<file path="config.mk">
export PLATFORM = ihp-sg13g2
export DESIGN_NAME = direction_ctrl
export DESIGN_NICKNAME = d
export VERILOG_FILES = /design/src/rtl/direction_ctrl.sv
export SDC_FILE = /design/constraint.sdc
export NUM_CORES = 1
export LEC_CHECK = 0
export ABC_AREA = 1
export BUFFER_PORTS_ARGS = -buffer_cell sg13g2_buf_2
export CORE_MARGIN = 25
export CORE_UTILIZATION = 47
export DETAILED_ROUTE_END_ITERATION = 10
export GPL_TIMING_DRIVEN = 1
export PLACE_DENSITY = 0.84
export REMOVE_ABC_BUFFERS = 1
export SKIP_LAST_GASP = 1
export SYNTH_ARGS = -nofsm -noshare
export SYNTH_HDL_FRONTEND = slang
export SYNTH_SLANG_ARGS = --single-unit
</file>
<file path="constraint.sdc">
create_clock -name clk_25MHz -period 2.7 [get_ports clk_25MHz]
set_input_delay 0.54 -clock clk_25MHz [delete_from_list [all_inputs] [get_ports clk_25MHz]]
set_output_delay 0.54 -clock clk_25MHz [all_outputs]
set_load 0.03 [all_outputs]
</file>
<file path="src/rtl/direction_ctrl.sv">
// direction_ctrl: turns player 1 keyboard make events and debounced player 2
// buttons into queued turn requests, and commits one queued turn per game tick.
module direction_ctrl #(
  parameter int unsigned DEBOUNCE_CYCLES = 250000,
  parameter logic [1:0]  P1_INIT_DIR     = 2'b01,
  parameter logic [1:0]  P2_INIT_DIR     = 2'b10
) (
  input  logic         clk_25MHz,
  input  logic         rst,
  input  logic         key_valid,
  input  logic [8:0]   last_change,
  input  logic [511:0] key_down,
  input  logic [3:0]   key_in,
  input  logic         tick,
  input  logic         round_restart,
  output logic [1:0]   player1_dir,
  output logic [1:0]   player2_dir,
  output logic [1:0]   p1_qcount,
  output logic [1:0]   p2_qcount,
  output logic [3:0]   btn_level
);

  typedef enum logic [1:0] {
    DIR_UP    = 2'b00,
    DIR_RIGHT = 2'b01,
    DIR_LEFT  = 2'b10,
    DIR_DOWN  = 2'b11
  } dir_e;

  localparam int unsigned CW = (DEBOUNCE_CYCLES > 1) ? $clog2(DEBOUNCE_CYCLES) : 1;
  localparam logic [CW-1:0] CNT_LAST = CW'(DEBOUNCE_CYCLES - 1);

  logic [3:0]    sync1_q, sync2_q;
  logic [CW-1:0] dcnt_q [4];
  logic [CW-1:0] dcnt_d [4];
  logic [3:0]    btn_q, btn_d, btn_rise;

  logic          req_v   [2];
  logic [1:0]    req_dir [2];

  logic [1:0]    dir_q  [2];
  logic [1:0]    dir_d  [2];
  logic [1:0]    fifo_q [2][2];
  logic [1:0]    fifo_d [2][2];
  logic [1:0]    qcnt_q [2];
  logic [1:0]    qcnt_d [2];
  logic [1:0]    ref_dir [2];
  logic          accept [2];
  logic          pop    [2];
  logic [1:0]    post   [2];

  // Two-flop synchronizer for the raw player 2 buttons.
  always_ff @(posedge clk_25MHz or posedge rst) begin
    if (rst) begin
      sync1_q <= '0;
      sync2_q <= '0;
    end else begin
      sync1_q <= key_in;
      sync2_q <= sync1_q;
    end
  end

  // Per-button debounce: count consecutive cycles that disagree with the level.
  always_comb begin
    for (int unsigned i = 0; i < 4; i++) begin
      dcnt_d[i] = '0;
      btn_d[i]  = btn_q[i];
      if (sync2_q[i] != btn_q[i]) begin
        if (dcnt_q[i] == CNT_LAST) begin
          btn_d[i] = sync2_q[i];
        end else begin
          dcnt_d[i] = dcnt_q[i] + CW'(1);
        end
      end
    end
  end

  // Debounce counters and levels; untouched by round_restart.
  always_ff @(posedge clk_25MHz or posedge rst) begin
    if (rst) begin
      btn_q <= '0;
      for (int unsigned i = 0; i < 4; i++) dcnt_q[i] <= '0;
    end else begin
      btn_q <= btn_d;
      for (int unsigned i = 0; i < 4; i++) dcnt_q[i] <= dcnt_d[i];
    end
  end

  // Request decode: player 1 from make-event scancodes, player 2 from the
  // highest-priority rising button edge (rise is seen as the level commits).
  always_comb begin
    req_v[0]   = 1'b0;
    req_dir[0] = DIR_UP;
    if (key_valid && !last_change[8] && key_down[last_change]) begin
      unique case (last_change[7:0])
        8'h1D:   begin req_v[0] = 1'b1; req_dir[0] = DIR_UP;    end
        8'h1C:   begin req_v[0] = 1'b1; req_dir[0] = DIR_LEFT;  end
        8'h1B:   begin req_v[0] = 1'b1; req_dir[0] = DIR_DOWN;  end
        8'h23:   begin req_v[0] = 1'b1; req_dir[0] = DIR_RIGHT; end
        default: req_v[0] = 1'b0;
      endcase
    end

    btn_rise   = btn_d & ~btn_q;
    req_v[1]   = |btn_rise;
    req_dir[1] = DIR_UP;
    if (btn_rise[3])      req_dir[1] = DIR_UP;
    else if (btn_rise[2]) req_dir[1] = DIR_LEFT;
    else if (btn_rise[1]) req_dir[1] = DIR_DOWN;
    else if (btn_rise[0]) req_dir[1] = DIR_RIGHT;
  end

  // Per-player turn queue: the reference is taken before the pop, the pop
  // happens first, then the request lands in the first free slot after it.
  always_comb begin
    for (int unsigned p = 0; p < 2; p++) begin
      dir_d[p]     = dir_q[p];
      fifo_d[p][0] = fifo_q[p][0];
      fifo_d[p][1] = fifo_q[p][1];
      qcnt_d[p]    = qcnt_q[p];
      ref_dir[p]   = (qcnt_q[p] == 2'd0) ? dir_q[p] :
                     (qcnt_q[p] == 2'd1) ? fifo_q[p][0] : fifo_q[p][1];
      accept[p]    = req_v[p] && (req_dir[p] != ref_dir[p]) &&
                     (req_dir[p] != ~ref_dir[p]);
      pop[p]       = tick && (qcnt_q[p] != 2'd0);
      post[p]      = qcnt_q[p] - {1'b0, pop[p]};
      if (round_restart) begin
        dir_d[p]  = (p == 0) ? P1_INIT_DIR : P2_INIT_DIR;
        qcnt_d[p] = '0;
      end else begin
        if (pop[p]) begin
          dir_d[p]     = fifo_q[p][0];
          fifo_d[p][0] = fifo_q[p][1];
        end
        if (accept[p] && (post[p] < 2'd2)) begin
          fifo_d[p][post[p][0]] = req_dir[p];
          qcnt_d[p]             = post[p] + 2'd1;
        end else begin
          qcnt_d[p] = post[p];
        end
      end
    end
  end

  // Committed directions and queue storage.
  always_ff @(posedge clk_25MHz or posedge rst) begin
    if (rst) begin
      dir_q[0] <= P1_INIT_DIR;
      dir_q[1] <= P2_INIT_DIR;
      for (int unsigned p = 0; p < 2; p++) begin
        fifo_q[p][0] <= '0;
        fifo_q[p][1] <= '0;
        qcnt_q[p]    <= '0;
      end
    end else begin
      for (int unsigned p = 0; p < 2; p++) begin
        dir_q[p]     <= dir_d[p];
        fifo_q[p][0] <= fifo_d[p][0];
        fifo_q[p][1] <= fifo_d[p][1];
        qcnt_q[p]    <= qcnt_d[p];
      end
    end
  end

  assign player1_dir = dir_q[0];
  assign player2_dir = dir_q[1];
  assign p1_qcount   = qcnt_q[0];
  assign p2_qcount   = qcnt_q[1];
  assign btn_level   = btn_q;

endmodule

</file>
After elaboration in Yosys (flattened, before gate mapping)
Cells that the tools add are included.

Bits in latches: 0. Bits of input ports: 530. Output and inout bits: 12. Memories kept: 0. Bits in writable memories: 0. Flip-flop bits (word level): 100. Logic and storage cells: 128. ROM bits: 0.

Reductions and logical operators: 23. Order comparisons: 7. Equality and inequality tests: 18. Multipliers: 0. Muxes and demuxes: 50. Add/sub/neg operators: 8. Bitwise operators: 7. Shift operators: 0. Divide/modulo/power cells: 0.

Operators by type and width (number): $mux W18 (8); $add A18 B1 Y18 const B (4); $eq A18 B18 Y1 const B (4); $mux W2 (22); $eq A8 B5 Y1 const B (3); $logic_and A1 B1 Y1 (12); $mux W1 (12); $lt A9 B10 Y1 const B (1); $bmux W1 S9 (1); $bwmux W4 (2); $eq A8 B6 Y1 const B (1); $mux W4 (2); $ne A2 B2 Y1 (4); $reduce_bool A2 Y1 (4); $reduce_or A4 Y1 (2); $pmux W2 S3 (1); $add A2 B1 Y2 const B (2); $and A4 B4 Y4 (1); $demux W2 S1 (2); $eq A2 B1 Y1 const B (2); $ge A2 B2 Y1 const B (2); $logic_not A2 Y1 (2); $lt A2 B1 Y1 const B (2); $lt A2 B2 Y1 const B (2); other kinds (8) (15).

Longest topological paths before layout
Depth in word-level cells: 14. Mapped depth: 25. Mapped depth without buffers: 24.

Least setup slack after synthesis
Ideal clock, no wire load.

Path type: input to register. From: input last_change[0]. To: register fifo_q[4] (netlist bit). Setup time: 0.127 ns. Path slack: 0.565 ns. Stages on the path: 21. Path buffers: 5. Data required time: 2.573 ns. Data arrival time: 2.008 ns. Cell sequence: buf_16 nor2_2 buf_8 buf_16 buf_16 nand2_1 nand3_1 nand3_1 nand2_1 nor2b_1 nand2_1 nand3_1 buf_4 nand3_1 xnor2_1 nand2_1 nand2_2 nand3_1 nor2_2 nand2_1 o21ai_1.

Word-level cells in the longest chain between the ends: 9. Elaborated cells between the ends (all ways): 19. Those cells by class: eq/ne: 6; mux: 7; reduce/logical: 6.

RTL lines: start: declaration (RTL line 11) `input logic [8:0] last_change,`; $bmux W1 S9 (RTL line 94) `if (key_valid && !last_change[8] && key_down[last_change]) begin`; $mux W1 (not written as such) (RTL line 94); $logic_and A1 B1 Y1 (RTL line 94); $mux W2 (RTL line 94); $ne A2 B2 Y1 (RTL line 123) `accept[p] = req_v[p] && (req_dir[p] != ref_dir[p]) &&`; $logic_and A1 B1 Y1 (2 in series) (RTL line 123); $logic_and A1 B1 Y1 (RTL line 135) `if (accept[p] && (post[p] < 2'd2)) begin`; $reduce_and A2 Y1 (no line); end signal: indexed assignment (RTL line 158) `fifo_q[p][0] <= fifo_d[p][0];`; end signal: indexed assignment (RTL line 159) `fifo_q[p][1] <= fifo_d[p][1];`; end: declaration (RTL line 43) `logic [1:0] fifo_q [2][2];`.

Several ways; a longest one is shown, not always the timed one. The select of a mux whose other input is x is not followed. A chain may end at the register's enable or synchronous reset.

Worst setup path after layout
From: input last_change[0]. To: register fifo_q[6] (netlist bit).

Word-level cells in the longest chain between the ends: 9. Elaborated cells between the ends (all ways): 19. Those cells by class: eq/ne: 6; mux: 8; reduce/logical: 5.

RTL lines (RTL line): $bmux W1 S9 (94); $mux W1 (not written as such) (94); $logic_and A1 B1 Y1 (94); $mux W2 (94); $ne A2 B2 Y1 (123); $logic_and A1 B1 Y1 (2 in series) (123); $logic_and A1 B1 Y1 (135); $mux W4 (*) (135).

Mark *: on every way between the ends. The rest lies on a longest branch, timed or not. The select of a mux whose other input is x is not followed.

==> summary.txt <==
worst vdd ir: 0.003330 V
Primary FF master, synth: dfrbpq_1
Simple-Gate Fraction of Synth Area: 44.86%
crit-path max FO: 7
PD cells: 215.2 nW/um^2
Worst R2R Path Depth: 22
Die X: 225.6 um
Slowest-stage cell, CP: nand3_1
largest family of logic cells by synthesized area: simple AND/OR/NAND/NOR gates
Slew Limit Fails: 0
Top delay family on crit path: simple AND/OR/NAND/NOR gates
commonest non-fill, non-tap cell in the layout: buf_2
DR vias: 9122
final net count: 2069
IO Port Bufs: 285
CTS tree: done
# setup viols final: 0
first-pass GRT wire length: 62340 um
clk sinks: 100
final total power: 3.849 mW
CTS Buf Count: 17
Critical Path AT: 2.71 ns
Yosys warnings: 1
WL final: 42010 um
Metal3 wire length: 16670 um
TNS Setup: 0 ns
Total GRT Usage: 10.76%
synthesized area per cell: 12.26 sq um
sequence of cells on the critical path: buf_2 > buf_1 > buf_1 > buf_1 > nand2b_1 > nand3_1 > nand2_1 > nand3_1 > nand2_1 > nand2_1 > nand2_1 > nor2_1 > nand2_1 > nor2b_2 > nand3_1 > xnor2_1 > nand2_1 > nand2_2 > nand3_1 > a21oi_1 > nand2_1 > nand2_1
CP max stage delay: 0.16 ns
Initial Util: 47.70%
fraction of layout cells with a size suffix above 1: 26.92%
WL/cell: 27.12 um
Vias/cell: 5.889
Worst slew margin: 85.22%
clock buffer depth: 2
vias in the first global route: 8697
GPL Wtd Cong: 0.6139
mux share of post-synthesis cell area: 0.2504%
Metal4 wire len: 2915 um
status: finished, violations left
worst r2r src: dcnt_q[18]
synth unique cells: 35
largest net degree at the start of global routing: 17
Compound-Gate Fraction of Synth Area: 8.109%
row count: 46
# Taps: 0
Final min period: 2.520 ns
Setup Skew: 0.01175 ns
FMAX: 0.3969 GHz
Final Hold Viols: 0
failing checks: fanout limit
Yosys reg bits: 100
unrepaired setup endpoints after global routing: no
CTS Hold Bufs: 0
Tightest Pin Transition: 0.3706 ns
H-tree level count: 4
clock slew at reported path FFs: 0.03 ns
GRT overflow: 0
die height: 225.6 um
Worst path depth: 22
Seq/Total Area, Yosys: 33.81%
Leak Pwr: 879.1 nW
Filler cells: 1726
core area: 30380 sq um
max_cap viols: 0
CP required: 2.89 ns
Netlist Area Pre-Place: 14490 sq um
CP most frequent cell: nand2_1
initial antenna violation count: 0
initial DRC count: 658
worst path bufs/invs: 4
Syn Inst Count: 1182
Worst Setup End Kind: register
Worst Hold Launch: sync1_q[3]
antenna fix cells: 0
multi-input logic area: 7844 sq um
post-synthesis xor/xnor area fraction: 0.9015%
Final Cycle Share: 93.32%
antenna viol nets, final: 0
DR DRC count: 0
max-fanout violation count: 1
Clock Latency Late Sink: 0.30 ns
IO Pins: 542
Crit Path Class: in2reg
register area: 4899 sq um
number of detailed-route iterations in the first pass: 5
startpoint types: input port
DIE AREA: 50890 sq um
commonest cells after routing, fill and taps aside: 302 x buf_2, 193 x nand2_1, 151 x nor2_1, 129 x inv_1, 110 x nand3_1
Hold Path Class: reg2reg
Final HPWL DP: 35270 um
Hold Crit Depth: 0
synth-to-layout area growth: 23.43%
crit path from: last_change[0]
Root Buffer: buf_8
wire length on Metal2: 22400 um
[logic make-up (layout without fill, tap and decap cells)]
logic type | count (synthesis) | after routing
multiplexers | 2 | 2
buffers and inverters | 190 | 557
flip-flops | 100 | 100
XOR/XNOR | 9 | 9
AND/OR/NAND/NOR | 759 | 759
AO/OA/AOI/OAI | 122 | 122
[power breakdown]
group | total, mW | switching [mW] | internal [mW]
registers | 2.02 | 0.00834 | 2.02
clock network | 1.34 | 0.443 | 0.900
logic | 0.482 | 0.248 | 0.234
total | 3.85 | 0.700 | 3.15
[registers in the layout (all words and copies together), names as in the netlist]
signal and flops:
player1_dir 2, sync1_q 4, sync2_q 4, p1_qcount 2
player2_dir 2, btn_level 4, dcnt_q 72, p2_qcount 2
fifo_q 8
[layout make-up]
cell class,instances,area share (%)
Clock inverter,12,0.3652
Clock buffer,17,4.189
Timing Repair Buffer,387,19.53
Multi-Input combinational cell,892,43.85
Inverter,141,4.676
Sequential cell,100,27.39
[worst register-to-register path: stages, from the launching register on]
cell      delay (ns)
dfrbpq_1        0.21
nand2_1         0.07
inv_2           0.05
nand2_2         0.06
nor2b_2         0.10
nand2_1         0.08
inv_2           0.05
nand2_1         0.05
inv_1           0.06
nand2_1         0.09
nor2b_2         0.10
nand2_2         0.08
nor2_2          0.09
nand2_1         0.06
inv_1           0.06
nand2_1         0.10
nor2_2          0.11
nand2_2         0.08
nor2b_2         0.08
nand2_1         0.09
nor2b_2         0.08
xnor2_1         0.10
nor2_1          0.04
[cells in the mapped netlist, types with 5 or more instances]
cell	count	area share (%)
nand2_1	193	9.7
inv_1	117	4.4
buf_2	10	0.63
nand3_1	110	6.9
a22oi_1	18	1.3
nor4_1	13	0.98
buf_16	5	1.6
inv_2	19	0.95
a21oi_1	67	4.2
nand2_2	25	1.9
buf_4	12	1.2
nand3b_1	7	0.61
xnor2_1	9	0.90
nor2_2	22	1.7
nor3_1	86	5.4
nand2b_1	86	5.4
nor2_1	151	7.6
nor2b_2	9	0.79
buf_8	16	2.6
nand4_1	14	1.1
nor2b_1	34	2.1
o21ai_1	29	1.8
buf_1	6	0.30
dfrbpq_1	100	34
[worst paths after layout]
| check | to | slack, ns |
|---|---|---|
| worst max-delay path | fifo_q[6] | 0.18 |
| worst min-delay path | sync2_q[3] | 0.19 |
| worst max register to register | dcnt_q[35] | 0.69 |
| worst min register to register | sync2_q[3] | 0.19 |
| max in group asynchronous | dcnt_q[26] | 1.46 |
| min in group asynchronous | dcnt_q[50] | 0.54 |
[through the flow]
stage	setup slack, ns	area [sq um]	hold WS (ns)	utilization, %	std cells
finish	0.1803	17890	0.1922	58.87	1549
global route	0.03955	17890	0.1803	58.87	1549
CTS	0.2000	17860	0.1923	58.80	1546
detailed placement	-0.08389	17050	0.1842	56.12	1517
global placement	0.001950	17050	0.1841	56.12	1517
floorplan	0.2059	13580	0.1836	-	1133
[routing by layer]
layer | part of all wire, % | track usage (%) | vias to the layer above
Metal4 | 6.9 | 0.4289 | 4
Metal5 | 0.052 | 0 | -
Metal3 | 40 | 15.23 | 383
Metal1 | - | - | 4621
Metal2 | 53 | 28.93 | 4114
[timing repair]
action | CTS | global route
setup buffers | 0 | 3
gates resized for setup | 0 | 0
endpoints found under the setup margin | 0 | 2
Note: power is estimated with default switching activity, not from simulation.
